==> src/rtl/card_shoe_dealer_if.sv <==
// rtl/card_shoe_dealer_if.sv - draw/shuffle request and dealt-card bus of the card shoe dealer
//
// Signals:
//   draw, shuffle_req         requests from the game FSM to the shoe
//   card_out, card_rank       last dealt card (value 1..10, rank 1..13)
//   card_valid                one-cycle pulse per dealt card
//   ready, shuffling          shoe status
//   cards_left, low_deck      undealt card count and low-shoe warning
// Modports: master = game FSM side, slave = dealer side.
interface card_shoe_dealer_if;
    logic       draw;
    logic       shuffle_req;
    logic [3:0] card_out;
    logic [3:0] card_rank;
    logic       card_valid;
    logic       ready;
    logic       shuffling;
    logic [5:0] cards_left;
    logic       low_deck;

    modport master (
        output draw, shuffle_req,
        input  card_out, card_rank, card_valid, ready, shuffling, cards_left, low_deck
    );

    modport slave (
        input  draw, shuffle_req,
        output card_out, card_rank, card_valid, ready, shuffling, cards_left, low_deck
    );
endinterface

==> src/rtl/card_shoe_dealer.sv <==
// rtl/card_shoe_dealer.sv - 52-card shoe with LFSR-driven Fisher-Yates shuffle and one-card-per-draw dealing
//
// Ports:
//   clk    in   system clock, all logic on posedge
//   reset  in   asynchronous active-high reset
//   bus    slave modport of card_shoe_dealer_if (draw/shuffle_req in, dealt card and status out)
// Parameters:
//   LFSR_SEED     reset value of the 16-bit Galois LFSR (0 is replaced by 1)
//   RESHUFFLE_AT  low_deck asserts when cards_left is below this value
//   AUTO_SHUFFLE  1: reshuffle by itself once the shoe is empty; 0: wait for shuffle_req
module card_shoe_dealer #(
    parameter logic [15:0] LFSR_SEED    = 16'hACE1,
    parameter int          RESHUFFLE_AT = 15,
    parameter bit          AUTO_SHUFFLE = 1'b1
) (
    input  logic                 clk,
    input  logic                 reset,
    card_shoe_dealer_if.slave    bus
);

    localparam logic [1:0] ST_FILL    = 2'd0;
    localparam logic [1:0] ST_SHUFFLE = 2'd1;
    localparam logic [1:0] ST_READY   = 2'd2;

    localparam logic [15:0] SEED   = (LFSR_SEED == 16'h0000) ? 16'h0001 : LFSR_SEED;
    localparam logic [15:0] TAPS   = 16'hB400;
    localparam logic [5:0]  LOW_AT = 6'(RESHUFFLE_AT);

    logic [1:0]  state_q, state_d;
    logic [15:0] lfsr_q, lfsr_d;
    logic [5:0]  idx_q, idx_d;          // fill position k in FILL, swap position i in SHUFFLE
    logic [3:0]  fill_rank_q, fill_rank_d;
    logic [5:0]  ptr_q, ptr_d;
    logic [5:0]  left_q, left_d;
    logic [3:0]  card_out_q, card_out_d;
    logic [3:0]  card_rank_q, card_rank_d;
    logic        card_valid_q, card_valid_d;

    logic [3:0]  deck [0:51];
    logic [5:0]  swap_j;
    logic        swap_ok;
    logic [3:0]  deal_rank;

    assign swap_j    = lfsr_q[5:0];
    // Rejection sampling: an out-of-range j simply burns one cycle and the LFSR moves on.
    assign swap_ok   = (state_q == ST_SHUFFLE) && (swap_j <= idx_q);
    assign deal_rank = deck[ptr_q];

    always_comb begin
        state_d      = state_q;
        idx_d        = idx_q;
        fill_rank_d  = fill_rank_q;
        ptr_d        = ptr_q;
        left_d       = left_q;
        card_out_d   = card_out_q;
        card_rank_d  = card_rank_q;
        card_valid_d = 1'b0;
        lfsr_d       = lfsr_q[0] ? ({1'b0, lfsr_q[15:1]} ^ TAPS) : {1'b0, lfsr_q[15:1]};

        case (state_q)
            ST_FILL: begin
                idx_d       = idx_q + 6'd1;
                fill_rank_d = (fill_rank_q == 4'd13) ? 4'd1 : fill_rank_q + 4'd1;
                if (idx_q == 6'd51) begin
                    state_d = ST_SHUFFLE;
                    idx_d   = 6'd51;
                end
            end
            ST_SHUFFLE: begin
                if (swap_ok) begin
                    if (idx_q == 6'd1) begin
                        state_d = ST_READY;
                        ptr_d   = 6'd0;
                        left_d  = 6'd52;
                    end else begin
                        idx_d = idx_q - 6'd1;
                    end
                end
            end
            ST_READY: begin
                if (bus.shuffle_req) begin
                    state_d = ST_SHUFFLE;
                    idx_d   = 6'd51;
                    ptr_d   = 6'd0;
                    left_d  = 6'd0;
                end else if (bus.draw && left_q != 6'd0) begin
                    card_rank_d  = deal_rank;
                    card_out_d   = (deal_rank > 4'd10) ? 4'd10 : deal_rank;
                    card_valid_d = 1'b1;
                    ptr_d        = ptr_q + 6'd1;
                    left_d       = left_q - 6'd1;
                end else if (AUTO_SHUFFLE && left_q == 6'd0) begin
                    state_d = ST_SHUFFLE;
                    idx_d   = 6'd51;
                    ptr_d   = 6'd0;
                end
            end
            default: begin
                state_d     = ST_FILL;
                idx_d       = 6'd0;
                fill_rank_d = 4'd1;
            end
        endcase
    end

    always_ff @(posedge clk or posedge reset) begin
        if (reset) begin
            state_q      <= ST_FILL;
            lfsr_q       <= SEED;
            idx_q        <= 6'd0;
            fill_rank_q  <= 4'd1;
            ptr_q        <= 6'd0;
            left_q       <= 6'd0;
            card_out_q   <= 4'd0;
            card_rank_q  <= 4'd0;
            card_valid_q <= 1'b0;
        end else begin
            state_q      <= state_d;
            lfsr_q       <= lfsr_d;
            idx_q        <= idx_d;
            fill_rank_q  <= fill_rank_d;
            ptr_q        <= ptr_d;
            left_q       <= left_d;
            card_out_q   <= card_out_d;
            card_rank_q  <= card_rank_d;
            card_valid_q <= card_valid_d;
        end
    end

    // Deck storage needs no reset: FILL rewrites every entry before any card is dealt.
    // When j == i both writes carry the same value, so the write order does not matter.
    always_ff @(posedge clk) begin
        if (state_q == ST_FILL) begin
            deck[idx_q] <= fill_rank_q;
        end else if (swap_ok) begin
            deck[idx_q]  <= deck[swap_j];
            deck[swap_j] <= deck[idx_q];
        end
    end

    assign bus.card_out   = card_out_q;
    assign bus.card_rank  = card_rank_q;
    assign bus.card_valid = card_valid_q;
    assign bus.cards_left = left_q;
    assign bus.ready      = (state_q == ST_READY) && (left_q != 6'd0);
    assign bus.low_deck   = (state_q == ST_READY) && (left_q < LOW_AT);
    // The reset state is FILL, so shuffling is masked while reset is held to keep all outputs at 0.
    assign bus.shuffling  = ~reset && ((state_q == ST_FILL) || (state_q == ST_SHUFFLE));

endmodule

==> src/flat_wrapper.sv <==
// flat-port wrapper written by rule: the top's interface ports become plain ports
module card_shoe_dealer_flat 
#(
    parameter logic [15:0] LFSR_SEED    = 16'hACE1,
    parameter int          RESHUFFLE_AT = 15,
    parameter bit          AUTO_SHUFFLE = 1'b1
)
  (clk, reset, bus_draw, bus_shuffle_req, bus_card_out, bus_card_rank, bus_card_valid, bus_ready, bus_shuffling, bus_cards_left, bus_low_deck);
  card_shoe_dealer_if bus_i ();
  input  logic clk;
  input  logic reset;
  input wire logic [$bits(bus_i.draw)-1:0] bus_draw;
  input wire logic [$bits(bus_i.shuffle_req)-1:0] bus_shuffle_req;
  output wire logic [$bits(bus_i.card_out)-1:0] bus_card_out;
  output wire logic [$bits(bus_i.card_rank)-1:0] bus_card_rank;
  output wire logic [$bits(bus_i.card_valid)-1:0] bus_card_valid;
  output wire logic [$bits(bus_i.ready)-1:0] bus_ready;
  output wire logic [$bits(bus_i.shuffling)-1:0] bus_shuffling;
  output wire logic [$bits(bus_i.cards_left)-1:0] bus_cards_left;
  output wire logic [$bits(bus_i.low_deck)-1:0] bus_low_deck;
  assign bus_i.draw = bus_draw;
  assign bus_i.shuffle_req = bus_shuffle_req;
  assign bus_card_out = bus_i.card_out;
  assign bus_card_rank = bus_i.card_rank;
  assign bus_card_valid = bus_i.card_valid;
  assign bus_ready = bus_i.ready;
  assign bus_shuffling = bus_i.shuffling;
  assign bus_cards_left = bus_i.cards_left;
  assign bus_low_deck = bus_i.low_deck;
  card_shoe_dealer #(.LFSR_SEED(LFSR_SEED), .RESHUFFLE_AT(RESHUFFLE_AT), .AUTO_SHUFFLE(AUTO_SHUFFLE)) u_core (.clk(clk), .reset(reset), .bus(bus_i));
endmodule
==> config.mk <==
export PLATFORM = ihp-sg13g2
export DESIGN_NAME = card_shoe_dealer_flat
export DESIGN_NICKNAME = d
export VERILOG_FILES = /design/src/rtl/card_shoe_dealer_if.sv /design/src/rtl/card_shoe_dealer.sv /design/src/flat_wrapper.sv
export SDC_FILE = /design/constraint.sdc
export NUM_CORES = 1
export LEC_CHECK = 0
export BUFFER_PORTS_ARGS = -buffer_cell sg13g2_buf_1
export CAP_MARGIN = 20
export CORE_MARGIN = 24
export CORE_UTILIZATION = 45
export DETAILED_ROUTE_END_ITERATION = 16
export SYNTH_ARGS = -nofsm -noshare
export SYNTH_HDL_FRONTEND = slang
export SYNTH_SLANG_ARGS = --single-unit
==> constraint.sdc <==
create_clock -name clk -period 2.4 [get_ports clk]
set_input_delay 0.12 -clock clk [delete_from_list [all_inputs] [get_ports clk]]
set_output_delay 0.12 -clock clk [all_outputs]
set_load 0.02 [all_outputs]
==> metrics.yaml, run 1 <==
p_leak_nw: 2660
drt_pass1_iterations: 5
synth_area_leader_cell: "dfrbpq_1"
grt-ovfl-total: 0
grt_pass1_vias: 18300
critPathLaunch: "u_core.lfsr_q[1]"
max_cap_violations: 0
synth_cells: 2175
period_share_pct: 96.9
hold_violations: 0
synth.area.top_cells: "dfrbpq_1, mux2_1, mux4_1"
cts_tree: "done"
ys_warn_count: 1
p_per_area_nw_per_um2: 248
fill_cells: 4532
die-area_um2: 108000
grt_util_all_layers_pct: 12.7
worstPathMaxFanout: 8
p_total_mw: 9.41
hold_class: "in2reg"
holdWs_ns: 0.152
cts_made_buffers: 41
io_buffers: 21
regToRegSetupSlack_ns: 0.07
r2r-start: "u_core.lfsr_q[1]"
arrival_ns: 2.48
clkSinkCount: 256
fp.dieH_um: 329
area_growth_pct: 6.83
top_level_ports: 22
min_period_ns: 2.33
insertion_delay_ns: 0.27
rows: 73
use_metal4_pct: 2.11
avgSynthCellArea_um2: 16.3
yosysSeqAreaShare_pct: 35.4
setup_tns_ns: 0
crit_type: "reg2reg"
diodes: 0
core_area_um2: 77400
synth_area_um2: 35500
ir_drop_mv: 28.2
top_usage_layer: "Metal2"
grt_start_max_net_pins: 9
stdcell_count: 2467
synth-main-ff-cell: "dfrbpq_1"
fmax_ghz: 0.430
rsz0062_at_grt: "false"
metal2_usage_pct: 28.4
required_ns: 2.55
drv_fanout: 0
ant_nets: 0
cts_hold_buf: 0
layout_common_cells: "buf_1, dfrbpq_1, a22oi_1"
cts.root.buffer_cell: "buf_16"
drc: 0
placedCellCount: 2423
clockBufferDepth: 3
die_w_um: 329
first_iter_violations: 2235
start_util_pct: 45.8
ys_ff_latch: 256
grt_pass1_wl_um: 152000
layout_commonest_cell: "buf_1"
nets: 2473
gp_congestion: 0.659
well_tap_count: 0
setup_viol: 0
post_drt_via_cell_ratio: 7.95
num_vias: 19600
grt_use_metal3_pct: 20.7
yosysTopAreaCellShare_pct: 35.4
drive_above_1_share_pct: 6.81
path_clk_slew_ns: 0.03
wire_per_inst_um: 43.7
wl_um: 108000
crit_path_start_kind: "register"
maxSlewViolCount: 0
tightest_slew_ns: 0.506
max-slew-margin-rel_pct: 79.8
skew_ns: 0.00819
worst_setup_path_end_kind: "register"
status: "finished, final reports clean"
ys_types: 41
holdCritStartpoint: "bus_draw"
htreeDepth: 3
place_hpwl_um: 85100
antenna_found_initial: 0
[timing repair]
item	CTS	global route
gates resized for setup	0	19
setup endpoints to repair	0	102
setup buffers	0	3
[metrics by stage]
step	util [%]	setup WS, ns	instance area [µm²]
6_report	49.0	0.0734	37900
5_1_grt	49.0	0.00154	37900
4_1_cts	48.9	0.0921	37800
3_5_place_dp	46.5	0.110	36000
3_3_place_gp	46.5	0.0949	36000
2_1_floorplan	-	0.761	37000
[critical path: stages (launching register included)]
cell and delay (ns):
dfrbpq_1 0.26, buf_2 0.18, buf_1 0.15, buf_4 0.15, buf_1 0.13, nand3_1 0.09, a221oi_1 0.24, a221oi_1 0.14
a21oi_1 0.13, a22oi_1 0.13, buf_1 0.18, buf_2 0.16, mux2_1 0.13, mux2_1 0.12
[power by group]
group / total (mW) / internal, mW / switching [mW]
Sequential: 5.52 / 5.52 / 0
Combinational: 0.0561 / 0.00377 / 0.0521
Clock: 3.83 / 2.49 / 1.34
Total: 9.41 / 8.01 / 1.40
[final cells by class]
cell class | instances | area, µm² | share of cell area, %
Clock buffer | 41 | 1860 | 4.91
Inverter | 42 | 254 | 0.671
Multi-Input combinational cell | 1577 | 18900 | 49.9
Sequential cell | 256 | 12500 | 33.1
Tie cell | 208 | 1510 | 3.98
Timing Repair Buffer | 343 | 2810 | 7.41
[worst paths after layout]
| check | cells after the start | to |
|---|---|---|
| max reg2reg | 13 | u_core.deck[34][3] |
| min reg2reg | 0 | u_core.lfsr_q[6] |
| max | 13 | u_core.deck[34][3] |
| min in group asynchronous | 2 | u_core.ptr_q[2] |
| max in group asynchronous | 4 | u_core.idx_q[2] |
| min | 3 | u_core.ptr_q[1] |
[registers in the layout (all words and copies together) (netlist names)]
name,count
u_core.bus.cards_left,6
u_core.fill_rank_q,4
u_core.bus.card_out,4
u_core.bus.card_rank,3
u_core.deck,208
u_core.idx_q,6
u_core.lfsr_q,16
u_core.state_q,2
u_core.ptr_q,6
u_core.bus.card_valid,1
[per-layer routing]
layer	part of all wire (%)	vias to the layer above	wire [µm]
Metal3	45	1629	48100
Metal2	41	9212	43700
Metal4	13	182	13500
Metal5	2.3	-	2430
Metal1	-	8596	-
[cells in the mapped netlist, types with 36 or more instances]
master / count
mux4_1: 81
a22oi_1: 213
and2_1: 50
nor3_1: 71
a21oi_1: 195
nand3_1: 84
buf_8: 52
nand2b_1: 73
dfrbpq_1: 256
nand2_1: 180
buf_1: 96
o21ai_1: 100
inv_1: 36
mux2_1: 178
buf_2: 81
nor2_1: 113
buf_4: 67
a221oi_1: 68
[kinds of logic (layout without fill, tap and decap cells)]
group | Yosys count | after routing | share of synthesized area [%]
simple gates | 712 | 712 | 17.5
compound gates | 602 | 602 | 17.8
buf+inv | 341 | 426 | 11.3
mux | 259 | 259 | 17.8
flops | 256 | 256 | 35.4
xor+xnor | 4 | 4 | 0.164
other cells | 1 | 208 | 0.0205
(Power assumes the default switching activity.)
==> inputs of run 2 (changes only) <==
--- a/config.mk
+++ b/config.mk
@@ -5,8 +5,10 @@
 export SDC_FILE = /design/constraint.sdc
 export NUM_CORES = 1
 export LEC_CHECK = 0
+export ABC_AREA = 1
 export BUFFER_PORTS_ARGS = -buffer_cell sg13g2_buf_1
 export CAP_MARGIN = 20
+export CORE_ASPECT_RATIO = 2
 export CORE_MARGIN = 24
 export CORE_UTILIZATION = 45
 export DETAILED_ROUTE_END_ITERATION = 16
==> metrics.yaml, run 2 <==
insertion_delay_ns: 0.27  # about the same
stdcell_count: 3169  # +28%
top_layer_used: "Metal5"
antenna_found_initial: 0  # unchanged
largest_reg_flops: 208  # unchanged
metal4_length_um: 23300  # +72%
path_buf_inv: 6  # unchanged
grt_start_max_net_pins: 9  # unchanged
crit_type: "reg2reg"
whs_path_depth: 4  # +1
grt_util_all_layers_pct: 13.3  # +0.53 points
drt_pass1_iterations: 6  # +1
start_util_pct: 45.7  # -0.11 points
fill_cells: 4858  # +7.2%
top_level_ports: 22  # unchanged
first_iter_violations: 2743  # +23%
skew_ns: 0.0118  # +0.00361 ns
arrival_ns: 2.43  # -0.05 ns
power.switching_mw: 1.46  # +4.6%
post_drt_via_cell_ratio: 6.94  # -13%
pre_cts_ws_ns: 0.0157  # -0.0939 ns
period_share_pct: 95.9  # -1.0 points
cts_setup_buffers: 0  # unchanged
fin_ws_ns: 0.0985  # +0.0251 ns
p_sw_share_pct: 15.4  # +0.56 points
yosysTopAreaCellShare_pct: 35.0  # -0.35 points
holdCritStartpoint: "bus_shuffle_req"
ys_ff_latch: 256  # unchanged
combPwrFrac_pct: 1.5  # +0.9 points
synth_commonest_cells: "nand2_1, nand3_1, nor2_1, dfrbpq_1, inv_1"
avgSynthCellArea_um2: 12.7  # -22%
p_per_area_nw_per_um2: 245  # -1.3%
maxSlewViolCount: 0  # unchanged
well_tap_count: 0  # unchanged
synth_area_um2: 35800  # +0.99%
final_util_pct: 49.4  # +0.46 points
ant_nets: 0  # unchanged
setup_viol: 0  # unchanged
reg2reg_to: "u_core.deck[16][0]"
p_seq_share_pct: 58.1  # -0.6 points
p_int_mw: 8.03  # +0.18%
rows: 104  # +42%
path_common_cell: "buf_2"
min_period_ns: 2.30  # -0.0251 ns
clockBufferDepth: 3  # unchanged
final_area_um2: 38700  # +2.2%
hold_violations: 0  # unchanged
cts.root.buffer_cell: "buf_16"
layout_commonest_cell: "nand2_1"
synth_area_leader_cell: "dfrbpq_1"
synth-main-ff-cell: "dfrbpq_1"
clockPowerShare_pct: 40.4  # -0.3 points
ys_types: 34  # -17%
path_depth: 17  # +4
hold_class: "in2reg"
rr_worst_depth: 17  # +4
routed-wl-metal3_um: 39200  # -19%
drive_above_1_share_pct: 11.0  # +4.2 points
yosysMostFrequentCell: "nand2_1"
worstPathMaxFanout: 7  # -1
p_total_mw: 9.49  # +0.84%
cp_cell_sequence: "buf_2 > inv_8 > nor3_1 > buf_1 > buf_2 > nand2_1 > nand4_1 > o21ai_1 > nand2b_1 > nor2_1 > nand2_2 > nand2_2 > nand2b_2 > buf_2 > buf_2 > nand2_1 > nand3_1"
r2r-start: "u_core.lfsr_q[1]"
drv_fanout: 0  # unchanged
synth_cells: 2815  # +29%
holdWs_ns: 0.142  # -0.0100 ns
required_ns: 2.53  # -0.02 ns
drc: 0  # unchanged
placedCellCount: 3128  # +29%
max-slew-margin-rel_pct: 78.8  # -1.0 points
grt-ovfl-total: 0  # unchanged
max_cap_violations: 0  # unchanged
ir_drop_mv: 10.5  # -63%
max_stage_delay_ns: 0.26  # about the same
num_vias: 22000  # +12%
worst_setup_path_end_kind: "register"
cp_slowest_cell: "o21ai_1"
p_leak_nw: 2630  # -0.95%
setup_tns_ns: 0  # unchanged
largest-register: "u_core.deck"
clkSinkCount: 256  # unchanged
gp_congestion: 0.624  # -5.3%
cts_tree: "done"
die_w_um: 247  # -25%
rsz0062_at_grt: "false"
dpl-instance-area_um2: 36800  # +2.4%
wl_metal2_um: 51300  # +17%
regToRegSetupSlack_ns: 0.1  # +0.03 ns
cts_made_buffers: 41  # unchanged
htreeDepth: 3  # unchanged
cts_hold_buf: 0  # unchanged
diodes: 0  # unchanged
grt_pass1_vias: 19900  # +8.6%
ys_warn_count: 1  # unchanged
die-area_um2: 111000  # +2.4%
fp.dieH_um: 447  # +36%
yosysSeqAreaShare_pct: 35.0  # -0.35 points
layout_common_cells: "nand2_1, nand3_1, nor2_1"
crit_path_start_kind: "register"
core_area_um2: 78300  # +1.2%
tightest_slew_ns: 0.532  # +0.0261 ns
synth.area.top_cells: "dfrbpq_1, nand2_1, nand3_1"
cpLargestDelayFamily: "buffers and inverters"
top_regs: "u_core.deck (208), u_core.lfsr_q (16)"
wire_per_inst_um: 36.1  # -17%
path_clk_slew_ns: 0.02  # about the same
area_growth_pct: 8.10
status: "finished, final reports clean"
multiInputGateArea_um2: 18400  # -2.8%
worstHoldEndpoint: "u_core.bus.cards_left[5]"
wl_um: 114000  # +6.1%
place_hpwl_um: 93000  # +9.4%
seqCellArea_um2: 12600  # about the same
fmax_ghz: 0.434  # +1.1%
io_buffers: 21  # unchanged
nets: 3175  # +28%
grt_pass1_wl_um: 162000  # +6.4%
-- run 2: changes by cell type in the layout (fill, tap and decap cells not counted), sizes merged, moves of 77 or more --
cell | before | now
nor2 | 124 | 322
nand3 | 84 | 301
mux2 | 178 | 0
a22oi | 213 | 136
nand2 | 184 | 806
mux4 | 81 | 0
inv | 42 | 210
-- run 2: logic make-up (layout without fill, tap and decap cells) --
group / Yosys count / in the layout / synth area share, %
xor gates and xnor gates: 7 / 7 / 0.284
other: 1 / 208 / 0.0203
buffers and inverters: 426 / 573 / 13.7
and+or+nand+nor: 1670 / 1670 / 38.5
DFF: 256 / 256 / 35.0
AOI/OAI and AO/OA: 455 / 455 / 12.5
-- run 2: repair_timing --
action,in CTS,in global routing
gates cloned,0,0
pin swaps,0,1
setup endpoints to repair,27,135
gates resized for setup,3,13
-- run 2: power by group through the flow --
stage	Clock [mW]	Sequential [mW]	Combinational [mW]
after floorplan	0	5.56	0.0975
after global placement	0	5.56	0.132
after detailed placement	0	5.56	0.133
after CTS	3.82	5.51	0.134
after global routing	4.00	5.51	0.158
final	3.83	5.52	0.145
-- run 2: layout make-up --
class                           instances  share of cell area, %
Inverter                              210                   3.44
Clock buffer                           41                   4.80
Multi-Input combinational cell       2132                   47.5
Timing Repair Buffer                  322                   7.95
Sequential cell                       256                   32.4
Tie cell                              208                   3.90
-- run 2: layer usage --
| metal | global-route usage [%] | vias up |
|---|---|---|
| Metal1 | - | 9883 |
| Metal2 | 33.9 | 9982 |
| Metal3 | 15.9 | 1998 |
| Metal4 | 5.65 | 122 |
| Metal5 | 0 | - |
-- run 2: tightest hold or removal path, cell delays in order --
cell and delay [ns]:
buf_1 0.08, a21oi_1 0.04, o21ai_1 0.08, o21ai_1 0.04
-- run 2: worst max-delay path by stage --
| stage | start | endpoint | slack (ns) |
|---|---|---|---|
| 5_1_grt | u_core.lfsr_q[1] | u_core.deck[16][0] | 0.006 |
| 6_report | u_core.lfsr_q[1] | u_core.deck[16][0] | 0.1 |
| 2_1_floorplan | u_core.idx_q[0] | u_core.deck[2][2] | 0.91 |
| 3_5_place_dp | u_core.idx_q[1] | u_core.deck[4][1] | 0.02 |
| 4_1_cts | u_core.idx_q[2] | u_core.deck[12][1] | 0.03 |
| 3_3_place_gp | u_core.idx_q[1] | u_core.deck[14][1] | 0.02 |
